===== src/rtl/xm_pkg.sv =====
// Shared definitions for the execute-stage writeback slice.
package xm_pkg;

    localparam int unsigned DATA_W = 16;
    localparam int unsigned REG_AW = 3;

    // Bit positions inside the {V,N,Z,C} status word
    localparam int unsigned FLAG_C = 0;
    localparam int unsigned FLAG_Z = 1;
    localparam int unsigned FLAG_N = 2;
    localparam int unsigned FLAG_V = 3;

    typedef enum logic [1:0] {
        StIdle  = 2'd0,
        StWrite = 2'd1,
        StDone  = 2'd2
    } wb_state_e;

    // Per-bit select: take new where mask is set, keep old elsewhere
    function automatic logic [3:0] merge_flags(input logic [3:0] old_f,
                                               input logic [3:0] new_f,
                                               input logic [3:0] mask);
        return (old_f & ~mask) | (new_f & mask);
    endfunction

endpackage


===== src/rtl/psw_reg.sv =====
// Processor status word: masked flag update with full-word load override.
module psw_reg
    import xm_pkg::*;
(
    input  logic       i_clk,
    input  logic       i_rst_n,
    input  logic       i_upd_en,
    input  logic [3:0] i_mask,
    input  logic [3:0] i_alu_flags,
    input  logic       i_load,
    input  logic [3:0] i_load_val,
    output logic [3:0] o_flags
);

    logic [3:0] r_flags;
    logic [3:0] w_flags_d;

    // Next flags: direct load wins over any masked ALU update in the same cycle
    always_comb begin
        w_flags_d = r_flags;
        if (i_upd_en) begin
            w_flags_d = merge_flags(r_flags, i_alu_flags, i_mask);
        end
        if (i_load) begin
            w_flags_d = i_load_val;
        end
    end

    // Flag register with synchronous active-low reset
    always_ff @(posedge i_clk) begin
        if (!i_rst_n) begin
            r_flags <= 4'b0000;
        end else begin
            r_flags <= w_flags_d;
        end
    end

    assign o_flags = r_flags;

endmodule


===== src/rtl/alu_writeback.sv =====
// ALU back end: accepts one result per handshake, updates PSW flags and
// writes the result to the register file over a req/ack port.
module alu_writeback
    import xm_pkg::*;
#(
    parameter int unsigned DATA_W = xm_pkg::DATA_W,
    parameter int unsigned REG_AW = xm_pkg::REG_AW
) (
    input  logic              i_clk,
    input  logic              i_rst_n,
    input  logic              i_wb_valid,
    output logic              o_wb_ready,
    input  logic [REG_AW-1:0] i_wb_dst,
    input  logic              i_wb_reg_en,
    input  logic [3:0]        i_wb_flag_mask,
    input  logic              i_byte_op,
    input  logic [DATA_W-1:0] i_alu_result,
    input  logic              i_alu_carry,
    input  logic              i_alu_zero,
    input  logic              i_alu_neg,
    input  logic              i_alu_ovf,
    input  logic              i_psw_load,
    input  logic [3:0]        i_psw_in,
    output logic              o_rf_wr_req,
    input  logic              i_rf_wr_ack,
    output logic [REG_AW-1:0] o_rf_wr_addr,
    output logic [DATA_W-1:0] o_rf_wr_data,
    output logic              o_rf_wr_byte,
    output logic [3:0]        o_psw_flags,
    output logic              o_alu_carry_in,
    output logic              o_wb_done
);

    wb_state_e         r_state;
    wb_state_e         w_state_d;
    logic              w_hs;
    logic [REG_AW-1:0] r_dst;
    logic [DATA_W-1:0] r_data;
    logic              r_byte;
    logic [3:0]        w_alu_flags;

    assign w_hs        = i_wb_valid & o_wb_ready;
    assign w_alu_flags = {i_alu_ovf, i_alu_neg, i_alu_zero, i_alu_carry};

    // Next-state: flags-only commands skip the register-file write
    always_comb begin
        w_state_d = r_state;
        unique case (r_state)
            StIdle: begin
                if (w_hs) begin
                    w_state_d = i_wb_reg_en ? StWrite : StDone;
                end
            end
            StWrite: begin
                if (i_rf_wr_ack) begin
                    w_state_d = StDone;
                end
            end
            StDone:  w_state_d = StIdle;
            default: w_state_d = StIdle;
        endcase
    end

    // State register
    always_ff @(posedge i_clk) begin
        if (!i_rst_n) begin
            r_state <= StIdle;
        end else begin
            r_state <= w_state_d;
        end
    end

    // Holding register keeps the write payload stable while the request is open
    always_ff @(posedge i_clk) begin
        if (!i_rst_n) begin
            r_dst  <= '0;
            r_data <= '0;
            r_byte <= 1'b0;
        end else if (w_hs) begin
            r_dst  <= i_wb_dst;
            r_data <= i_alu_result;
            r_byte <= i_byte_op;
        end
    end

    psw_reg u_psw_reg (
        .i_clk       (i_clk),
        .i_rst_n     (i_rst_n),
        .i_upd_en    (w_hs),
        .i_mask      (i_wb_flag_mask),
        .i_alu_flags (w_alu_flags),
        .i_load      (i_psw_load),
        .i_load_val  (i_psw_in),
        .o_flags     (o_psw_flags)
    );

    assign o_wb_ready     = (r_state == StIdle);
    assign o_rf_wr_req    = (r_state == StWrite);
    assign o_wb_done      = (r_state == StDone);
    assign o_rf_wr_addr   = r_dst;
    assign o_rf_wr_data   = r_data;
    assign o_rf_wr_byte   = r_byte;
    assign o_alu_carry_in = o_psw_flags[FLAG_C];

endmodule


===== config.mk =====
export PLATFORM = asap7
export DESIGN_NAME = alu_writeback
export DESIGN_NICKNAME = d
export VERILOG_FILES = /design/src/rtl/xm_pkg.sv /design/src/rtl/psw_reg.sv /design/src/rtl/alu_writeback.sv
export SDC_FILE = /design/constraint.sdc
export NUM_CORES = 1
export LEC_CHECK = 0
export BUFFER_PORTS_ARGS = -buffer_cell BUFx3_ASAP7_75t_R
export CAP_MARGIN = 20
export CELL_PAD_IN_SITES_DETAIL_PLACEMENT = 2
export CELL_PAD_IN_SITES_GLOBAL_PLACEMENT = 2
export CORE_MARGIN = 1.5
export CORE_UTILIZATION = 29
export CORNER = BC
export DETAILED_ROUTE_END_ITERATION = 16
export PLACE_DENSITY_LB_ADDON = 0.1
export SYNTH_ARGS = -nofsm -noshare
export SYNTH_HDL_FRONTEND = slang
export SYNTH_SLANG_ARGS = --single-unit

===== constraint.sdc =====
# times in ps, capacitances in fF
create_clock -name i_clk -period 390 [get_ports i_clk]
set_input_delay 39 -clock i_clk [delete_from_list [all_inputs] [get_ports i_clk]]
set_output_delay 39 -clock i_clk [all_outputs]
set_load 0.5 [all_outputs]

; Word-level counts from Yosys, hierarchy flattened
; Index checks and enable logic that the tools add are counted.
; Widths: inputs -> output; s select.
[word_totals]
reg_bits = 26
elab_cells = 23
in_bits = 38
out_inout_bits = 28
[op_classes]
n_mux = 6
n_eq_ne = 4
reduce_logical = 3
n_bitwise = 5
[ops]
columns = operator, count
row1 = $and 4x4->4, 2
row2 = $mux 4, 2
row3 = $mux 2, 3
row4 = $ne 2x1->1 const B, 2
row5 = $not 4->4, 1
row6 = $or 4x4->4, 1
row7 = $pmux 2 s2, 1
row8 = $eq 2x1->1 const B, 1
row9 = $eq 2x2->1 const B, 1
row10 = $logic_not 2->1, 1
row11 = $reduce_and 2->1, 1
row12 = $reduce_bool 2->1, 1
row13 = $and 1x1->1, 1

; Depth between registers and ports, before layout
; Gate-level depths: netlist of the first run.
[logic_depth]
ltp_word = 5
mapped_depth = 5
ltp_nobuf = 3

; By module
; Synthesis of the first run repeated with hierarchy kept, for this count alone.
[unflattened]
hier_cells = 129
hier_area_um2 = 16.461
[modules_own_cells]
columns = mod, area_each_um2, seq_area_each_um2, cells_per_inst, instances
row1 = alu_writeback, 13.297, 6.415, 103, 1
row2 = psw_reg, 3.164, 1.166, 26, 1

; Worst setup path before layout of the first run
; Ideal clock, no wire load.
[synth_path]
path_type = reg2reg
from = register r_state[1]
to = register u_psw_reg.r_flags[2], in the netlist u_psw_reg.o_flags[2]
path_stages_with_launch = 6
t_arrival_ps = 127.6
slack_ps = 247.3
path_buffers = 2
required_ps = 374.9
setup_ps = 15.1
synth_period_minus_slack_ps = 142.7
cell_sequence = DFFHQNx1 AND3x1 BUFx6f BUFx6f AOI21x1 OA31x2
[synth_via]
elab_chain_len = 3
[synth_lines]
columns = item, line_no
row1 = from (decl), alu_writeback.sv:34  ; wb_state_e r_state;
row2 = from (signal assigned), alu_writeback.sv:67  ; r_state <= StIdle;
row3 = from (signal assigned), alu_writeback.sv:69  ; r_state <= w_state_d;
row4 = $logic_not 2->1, alu_writeback.sv:97  ; assign o_wb_ready = (r_state == StIdle);
row5 = $and 1x1->1, alu_writeback.sv:42  ; assign w_hs = i_wb_valid & o_wb_ready;
row6 = $reduce_bool 2->1 (no source line), -
row7 = to (signal assigned), psw_reg.sv:34  ; r_flags <= w_flags_d;
row8 = to (decl), psw_reg.sv:15  ; logic [3:0] r_flags;
; No other way between the ends.
; A chain may end at the register's enable or synchronous reset.

; Worst setup path after layout of the first run
[layout_path]
from = register r_state[1]
to = register u_psw_reg.r_flags[1], in the netlist u_psw_reg.o_flags[1]
; The elaborated chain is that of the path after synthesis.

==> flow_summary.json, run 1 <==
{
  "vias_per_cell": 5.49,
  "required_ps": 420,
  "fin_area_um2": 23.6,
  "place_congestion": 0.502,
  "drt-m2-wl_um": 159,
  "maxClockFrequency_ghz": 5.08,
  "clock_latency_ps": 38,
  "dp_hpwl_um": 365,
  "powerDensity_nw_per_um2": 9470,
  "first_iter_violations": 16,
  "mappedNetlistNets": 166,
  "avgSynthCellArea_um2": 0.131,
  "via_count": 1334,
  "endpoint_kind": "flip-flop",
  "rsz0062_at_grt": "false",
  "p_clk_share_pct": 21.8,
  "ys_seq_area_share_pct": 45.2,
  "power_uw": 223,
  "cpPeakStageDelay_ps": 81,
  "grt_pass1_wl_um": 721,
  "clock_skew_ps": 2.95,
  "power_frac_seq_pct": 51.4,
  "p_int_uw": 166,
  "start_kind": "flip-flop",
  "worst_slack_ps": 193,
  "area_growth_pct": 40.7,
  "core-area_um2": 55.1,
  "root_buffer": "BUFx2",
  "cts_hold_buf": 0,
  "first_global_vias": 1439,
  "die_area_um2": 112,
  "drive_gt1_share_pct": 64.0,
  "final_common_cell": "BUFx3",
  "critical_path_class": "flip-flop to flip-flop",
  "fin_hold_ws_ps": 17.5,
  "cts_buffers": 3,
  "track_usage_pct": 5.07,
  "p_switching_uw": 57.6,
  "period_needed_ps": 197,
  "yosysTopAreaCell": "DFFHQNx1",
  "power_leakage_nw": 14.7,
  "port_buffers": 65,
  "pre_cts_slack_ps": 188,
  "ys_ff_latch": 26,
  "outcome": "complete, no violations",
  "arrival_ps": 227,
  "synth_cell_type_count": 16,
  "syn_area_um2": 16.8,
  "crit_path_frequent_cell": "AND3x1",
  "synth_top_area_share_pct": 45.2,
  "n_fill_cell": 371,
  "drc": 0,
  "max_slew_margin_pct": 55.7,
  "dieHeight_um": 10.6,
  "m3_length_um": 206,
  "final_max_slew_viol_count": 0,
  "synth_top_cells_by_area": "DFFHQNx1 (45%), OA211x2 (15%), OR2x2 (9.9%)",
  "layoutNonFillerInstCount": 243,
  "grt_max_degree": 29,
  "rows": 27,
  "grt_overflow_total": 0,
  "yosysWarnings": 1,
  "combPwrFrac_pct": 26.8,
  "wire_per_inst_um": 1.86,
  "postCtsSetupBuffers": 0,
  "start_util_pct": 30.4,
  "final_cell_mix": "BUFx3 (65), INVx1 (28), DFFHQNx1 (26), OA211x2 (21), OR2x2 (19)",
  "setup_viol": 0,
  "ant_nets": 0,
  "die_width_um": 10.6,
  "h-tree-depth": 1,
  "period_share_pct": 50.5,
  "worst_slew_pin_slew_ps": 142,
  "first_pass_iters": 3,
  "cts_sinks": 26,
  "critPathSlowestCell": "AND3x1",
  "syn_inst": 128,
  "fin_util_pct": 42.8,
  "worst-path-max-fanout": 28,
  "placedInstanceArea_um2": 23.3,
  "cts_tree": "built",
  "nets": 228,
  "max_cap_violations": 0,
  "clk_pin_slew_ps": 34,
  "switching_share_pct": 25.8,
  "peakVddDrop_v": 0.00169,
  "worstPathCellList": "AND3x1 -> AND3x1 -> OA31x2",
  "routed_wirelength_um": 453,
  "diodes": 0,
  "tns_ps": 0,
  "dp_cells": 239,
  "cts-resized-gates": 0,
  "m4_length_um": 47,
  "hold_violations": 0,
  "cts.path.max_buffers": 2,
  "hp-class": "input port to flip-flop",
  "io_pins": 66
}
power by group through the flow:
stage | combinational [mW] | sequential (mW) | clock, mW
floorplan | 0.0339 | 0.118 | 0
global placement | 0.0600 | 0.118 | 0
detailed placement | 0.0609 | 0.118 | 0
CTS | 0.0611 | 0.115 | 0.0494
global route | 0.0637 | 0.115 | 0.0522
finish | 0.0598 | 0.115 | 0.0487
cell families (layout without fill, tap and decap cells):
logic type | after synthesis | after routing | synth area share [%]
buffers and inverters | 36 | 97 | 11.9
AO/OA/AOI/OAI | 34 | 34 | 25.7
AND/OR/NAND/NOR | 32 | 32 | 17.1
flip-flops | 26 | 26 | 45.2
final cells by class:
type                       instances  area [um2]  share of cell area (%)
clock buffer                       4       0.335                    1.42
inverter                          28        1.22                    5.19
multi-input combinational         66        7.19                    30.5
sequential                        26        7.58                    32.1
tap                               54        1.57                    6.67
timing repair buffer              65        5.69                    24.1
state kept, by name, summed over array words and instances (netlist names):
signal	flops
r_state	2
o_rf_wr_byte	1
u_psw_reg.o_flags	4
o_rf_wr_addr	3
o_rf_wr_data	16
layer usage:
layer  vias up  track usage, %  part of all wire (%)
M1         537               -                     -
M2         680            9.42                    35
M3          80            9.70                    45
M4          37            3.10                    10
M5           0            2.72                   8.8
M6           0               0                     0
M7           -               0                     0
worst max-delay path, delay by kind of cell (launching register included):
family	cells	cell delay [ps]
and+or+nand+nor	2	109
AOI/OAI and AO/OA	1	20
DFF	1	59
worst paths after layout:
path                                                        start  slack (ps)                                 to  cells after the start
worst max-delay path                      r_state[1]$_SDFFE_PN0P_         193  u_psw_reg.o_flags[1]$_SDFFE_PN0P_                      3
worst max register to register            r_state[1]$_SDFFE_PN0P_         193  u_psw_reg.o_flags[1]$_SDFFE_PN0P_                      3
worst min register to register  u_psw_reg.o_flags[3]$_SDFFE_PN0P_          52  u_psw_reg.o_flags[3]$_SDFFE_PN0P_                      2
worst min-delay path                                   i_psw_load          17  u_psw_reg.o_flags[0]$_SDFFE_PN0P_                      2
cell usage after synthesis:
master	n
NAND2x1	1
NOR2x1	1
BUFx2	3
NAND3x1	1
BUFx6f	2
OA21x2	4
DFFHQNx1	26
OR2x2	19
AND3x1	6
INVx1	28
AO32x1	1
BUFx3	3
AND2x2	4
OA31x2	4
OA211x2	21
AOI21x1	4
Power figures use the tool's default switching activity.
==> run 2, diff against run 1 <==
--- a/config.mk
+++ b/config.mk
@@ -5,12 +5,13 @@
 export SDC_FILE = /design/constraint.sdc
 export NUM_CORES = 1
 export LEC_CHECK = 0
+export ABC_AREA = 1
 export BUFFER_PORTS_ARGS = -buffer_cell BUFx3_ASAP7_75t_R
 export CAP_MARGIN = 20
 export CELL_PAD_IN_SITES_DETAIL_PLACEMENT = 2
 export CELL_PAD_IN_SITES_GLOBAL_PLACEMENT = 2
 export CORE_MARGIN = 1.5
-export CORE_UTILIZATION = 29
+export CORE_UTILIZATION = 30
 export CORNER = BC
 export DETAILED_ROUTE_END_ITERATION = 16
 export PLACE_DENSITY_LB_ADDON = 0.1
==> constraint.sdc (replaced) <==
# times in ps, capacitances in fF
create_clock -name i_clk -period 205 [get_ports i_clk]
set_input_delay 20.5 -clock i_clk [delete_from_list [all_inputs] [get_ports i_clk]]
set_output_delay 20.5 -clock i_clk [all_outputs]
set_load 0.5 [all_outputs]
==> flow_summary.json, run 2 <==
{
  "outcome": "complete, no violations",
  "grt_pass1_wl_um": 848,
  "ys_ff_latch": 26,
  "ant_nets": 0,
  "place_congestion": 0.495,
  "grtUsagem2_pct": 9.61,
  "postCtsSetupBuffers": 0,
  "drive_gt1_share_pct": 43.3,
  "use_m3_pct": 10.7,
  "first_pass_iters": 2,
  "diodes": 0,
  "setup_viol": 0,
  "routed_wirelength_um": 507,
  "worst-path-max-fanout": 16,
  "start_kind": "flip-flop",
  "rsz0062_at_grt": "false",
  "period_needed_ps": 176,
  "synthTopCellsByCount": "INVx1 (31), DFFHQNx1 (26), NOR2x1 (25), AOI211x1 (21), OAI21x1 (12)",
  "track_usage_pct": 5.21,
  "cts_hold_buf": 22,
  "clock_latency_ps": 37,
  "area_growth_pct": 41.7,
  "yosysTopAreaCell": "DFFHQNx1",
  "cts_buffers": 3,
  "synth.most_common_cell": "INVx1",
  "start_util_pct": 30.9,
  "synth_cell_type_count": 20,
  "synth_top_cells_by_area": "DFFHQNx1 (37%), AOI211x1 (18%), NOR2x1 (11%)",
  "syn_inst": 153,
  "tns_ps": 0,
  "dieHeight_um": 11.3,
  "async_flop_share_pct": 0,
  "first_iter_violations": 42,
  "cts.path.max_buffers": 2,
  "synth-main-ff-cell": "DFFHQNx1",
  "io_pins": 66,
  "grt.busiest_layer": "M3",
  "grt_max_degree": 18,
  "final_max_slew_viol_count": 0,
  "clock_skew_ps": 2.74,
  "largest_register_ffs": 16,
  "fin_area_um2": 29.1,
  "port_buffers": 65,
  "drc": 0,
  "vias_per_cell": 5.19,
  "fin_hold_ws_ps": 3.80,
  "cts_sinks": 26,
  "rows": 30,
  "first_global_vias": 1824,
  "die_width_um": 11.3,
  "power_leakage_nw": 15.2,
  "pre_cts_slack_ps": 36.4,
  "clk_pin_slew_ps": 32,
  "arrival_ps": 202,
  "final_common_cell": "BUFx3",
  "avgSynthCellArea_um2": 0.134,
  "die_area_um2": 127,
  "mappedNetlistNets": 191,
  "cts-resized-gates": 0,
  "via_count": 1548,
  "worst_slack_ps": 29.0,
  "dp_hpwl_um": 401,
  "powerDensity_nw_per_um2": 15700,
  "root_buffer": "BUFx2",
  "maxClockFrequency_ghz": 5.68,
  "m4_usage_pct": 2.25,
  "max_slew_margin_pct": 73.0,
  "grt_overflow_total": 0,
  "max_cap_violations": 0,
  "hold_violations": 0,
  "critical_path_class": "flip-flop to flip-flop",
  "required_ps": 231,
  "synth_top_area_share_pct": 37.0,
  "core-area_um2": 66.5,
  "cts_tree": "built",
  "h-tree-depth": 1,
  "wire_per_inst_um": 1.70,
  "worst_slew_pin_slew_ps": 86.4,
  "endpoint_kind": "flip-flop",
  "nets": 277,
  "fin_util_pct": 43.7,
  "syn_area_um2": 20.5,
  "period_share_pct": 85.9,
  "final_cell_mix": "BUFx3 (66), INVx1 (31), DFFHQNx1 (26), NOR2x1 (25), BUFx2 (25)",
  "yosysWarnings": 1,
  "placedInstanceArea_um2": 27.1,
  "peakVddDrop_v": 0.00337,
  "hp-class": "input port to flip-flop",
  "ys_seq_area_share_pct": 37.0
}
-- run 2: cell count changes after synthesis, sizes merged, moves of 2 or more --
cell	before	now
NOR3	0	4
OA211	21	0
OR2	19	0
BUF	8	10
AOI211	0	21
OAI21	0	12
INV	28	33
OA21	4	1
NOR2	1	26
NAND2	1	10
OA31	4	0
AND3	6	1
-- run 2: final timing paths --
path | slack [ps] | endpoint | depth (start not counted) | startpoint
hold / removal | 4 | u_psw_reg.o_flags[3]$_SDFFE_PN0P_ | 5 | i_psw_in[3]
setup / recovery | 29 | o_rf_wr_data[2]$_SDFFE_PN0P_ | 6 | r_state[1]$_SDFFE_PN0P_
setup reg to reg | 29 | o_rf_wr_data[2]$_SDFFE_PN0P_ | 6 | r_state[1]$_SDFFE_PN0P_
hold reg to reg | 42 | o_rf_wr_data[6]$_SDFFE_PN0P_ | 1 | o_rf_wr_data[6]$_SDFFE_PN0P_
-- run 2: worst max-delay path, cell delays in order, from the launching register on --
cell      delay, ps
DFFHQNx1         59
NAND2x2          18
NOR2x2           11
INVx3            22
BUFx6f           26
NOR2x1           11
AOI211x1         12
-- run 2: cells by family (layout without fill, tap and decap cells) --
logic type             Yosys count  count (layout)  synth area share, %
AO/OA/AOI/OAI                   40              40                 28.5
flip-flops                      26              26                 37.0
AND/OR/NAND/NOR                 44              44                 20.8
buffers and inverters           43             128                 13.8
-- run 2: per-stage QoR --
step / instances / total power [mW]
final: 298 / 0.455
after global routing: 298 / 0.474
after CTS: 298 / 0.462
after detailed placement: 272 / 0.365
after global placement: 272 / 0.362
after floorplan: 153 / 0.311
-- run 2: where the power goes --
part,total [mW],internal (mW),switching (mW)
clock network,0.0903,0.0318,0.0585
registers,0.225,0.212,0.0122
logic,0.140,0.0733,0.0671
-- run 2: final cells by class --
| type | instances | area [um2] |
|---|---|---|
| clock buffers | 4 | 0.335 |
| fillers | 455 | 37.4 |
| inverters | 33 | 1.49 |
| multi-input cells | 84 | 10.1 |
| flip-flops and latches | 26 | 7.58 |
| well taps | 60 | 1.75 |
| repair buffers | 91 | 7.81 |
-- run 2: metal layers --
metal	routed length, um	vias up	part of all wire (%)
M1	-	651	-
M2	181	779	36
M3	233	76	46
M4	41	40	8.1
M5	49	2	9.7
M6	0	0	0
M7	0	-	0
==> run 3, diff against run 2 <==
--- a/config.mk
+++ b/config.mk
@@ -15,6 +15,7 @@
 export CORNER = BC
 export DETAILED_ROUTE_END_ITERATION = 16
 export PLACE_DENSITY_LB_ADDON = 0.1
+export RECOVER_POWER = 25
 export SYNTH_ARGS = -nofsm -noshare
 export SYNTH_HDL_FRONTEND = slang
 export SYNTH_SLANG_ARGS = --single-unit
==> flow_summary.json, run 3 (same netlist as run 2, synthesis figures left out) <==
{
  "outcome": "complete, no violations",
  "hp-class": "input port to flip-flop",
  "max_cap_violations": 0,
  "power_uw": 452,
  "crit-reg2reg-capture": "o_rf_wr_data[2]$_SDFFE_PN0P_",
  "vias_per_cell": 5.17,
  "dp_hpwl_um": 401,
  "core-area_um2": 66.5,
  "first_iter_violations": 38,
  "port_buffers": 65,
  "n_fill_cell": 455,
  "crit_path_start": "r_state[1]$_SDFFE_PN0P_",
  "grt_pass1_wl_um": 848,
  "via_count": 1542,
  "first_pass_iters": 2,
  "die_area_um2": 127,
  "diodes": 0,
  "drive_gt1_share_pct": 42.9,
  "area_growth_pct": 40.7,
  "reg2reg_setup_slack_ps": 27,
  "hp-start": "i_psw_in[3]",
  "nets": 277,
  "rr_startpoint": "r_state[1]$_SDFFE_PN0P_",
  "root_buffer": "BUFx2",
  "setup_viol": 0,
  "start_util_pct": 30.9,
  "die_width_um": 11.3,
  "start_kind": "flip-flop",
  "h-tree-depth": 1,
  "wire_per_inst_um": 1.70,
  "maxClockFrequency_ghz": 5.62,
  "critical_path_class": "flip-flop to flip-flop",
  "arrival_ps": 204,
  "m4_length_um": 42,
  "dieHeight_um": 11.3,
  "final_cell_mix": "BUFx3 (55), BUFx2 (36), INVx1 (31), NOR2x1 (26), DFFHQNx1 (26)",
  "worst_slack_ps": 26.9,
  "power_leakage_nw": 14.8,
  "postCtsSetupBuffers": 0,
  "first_global_vias": 1824,
  "required_ps": 231,
  "final_common_cell": "BUFx3",
  "cts_hold_buf": 22,
  "largest_register_ffs": 16,
  "hold_violations": 0,
  "cts.path.max_buffers": 2,
  "cts_tree": "built",
  "rsz0062_at_grt": "false",
  "cts_buffers": 3,
  "clk_pin_slew_ps": 33,
  "peakVddDrop_v": 0.00338,
  "tns_ps": 0,
  "r2r_cells": 6,
  "m3_length_um": 233,
  "period_share_pct": 86.9,
  "routed_wirelength_um": 506,
  "powerDensity_nw_per_um2": 15700,
  "io_pins": 66,
  "drt-m2-wl_um": 180,
  "drc": 0,
  "ant_nets": 0,
  "clock_latency_ps": 37,
  "track_usage_pct": 5.21,
  "endpoint_kind": "flip-flop",
  "fin_area_um2": 28.9,
  "grt_max_degree": 18,
  "placedInstanceArea_um2": 27.1,
  "clock_skew_ps": 2.59,
  "final_max_slew_viol_count": 0,
  "pre_cts_slack_ps": 36.4,
  "place_congestion": 0.495,
  "worst-path-max-fanout": 16,
  "critPathCapture": "o_rf_wr_data[2]$_SDFFE_PN0P_",
  "worst_slew_pin_slew_ps": 86.3,
  "grt_overflow_total": 0,
  "cts-resized-gates": 0,
  "rows": 30,
  "cts_sinks": 26,
  "period_needed_ps": 178,
  "max_slew_margin_pct": 73.0
}
-- run 3: cell count changes in the layout (fill, tap and decap cells not counted) --
cell and delta:
NOR2x2 -1, NOR2x1 +1, BUFx2 +11, BUFx3 -11
-- run 3: critical path, stage by stage (launching register included) --
cell and delay [ps]:
DFFHQNx1 59, NAND2x2 15, NOR2x1 14, INVx3 24, BUFx6f 26, NOR2x1 11
AOI211x1 12
-- run 3: per-layer routing --
metal	up-vias	part of all wire, %	track usage [%]
M1	651	-	-
M3	75	46	10.7
M7	-	0	0
M2	774	36	9.61
M4	40	8.3	2.25
M5	2	9.7	2.89
M6	0	0	0
-- run 3: how the worst min path moves through the flow --
stage	endpoint	depth (start not counted)
after floorplan	r_state[0]$_SDFFE_PN0P_	1
after global placement	r_state[0]$_SDFFE_PN0P_	2
after detailed placement	r_state[0]$_SDFFE_PN0P_	2
after CTS	u_psw_reg.o_flags[3]$_SDFFE_PN0P_	5
after global routing	u_psw_reg.o_flags[3]$_SDFFE_PN0P_	5
final	u_psw_reg.o_flags[3]$_SDFFE_PN0P_	5
-- run 3: power breakdown --
| group | total, mW | internal (mW) | switching, mW |
|---|---|---|---|
| clock | 0.0906 | 0.0318 | 0.0587 |
| combinational | 0.137 | 0.0703 | 0.0664 |
| sequential | 0.225 | 0.213 | 0.0122 |
| total | 0.452 | 0.315 | 0.137 |
-- run 3: final cells by class --
type	instances	area, um2	share of cell area [%]
multi-input cells	84	10.0	34.8
repair buffers	91	7.65	26.5
flip-flops and latches	26	7.58	26.3
inverters	33	1.49	5.15
well taps	60	1.75	6.06
clock buffers	4	0.335	1.16
-- run 3: through the flow --
step / std cells / hold WS [ps] / util, %
5_1_grt: 298 / 1.95 / 43.4
2_1_floorplan: 153 / 20.7 / -
6_report: 298 / 3.64 / 43.4
3_5_place_dp: 272 / 34.3 / 40.8
4_1_cts: 298 / 2.46 / 43.7
3_3_place_gp: 272 / 34.5 / 40.8
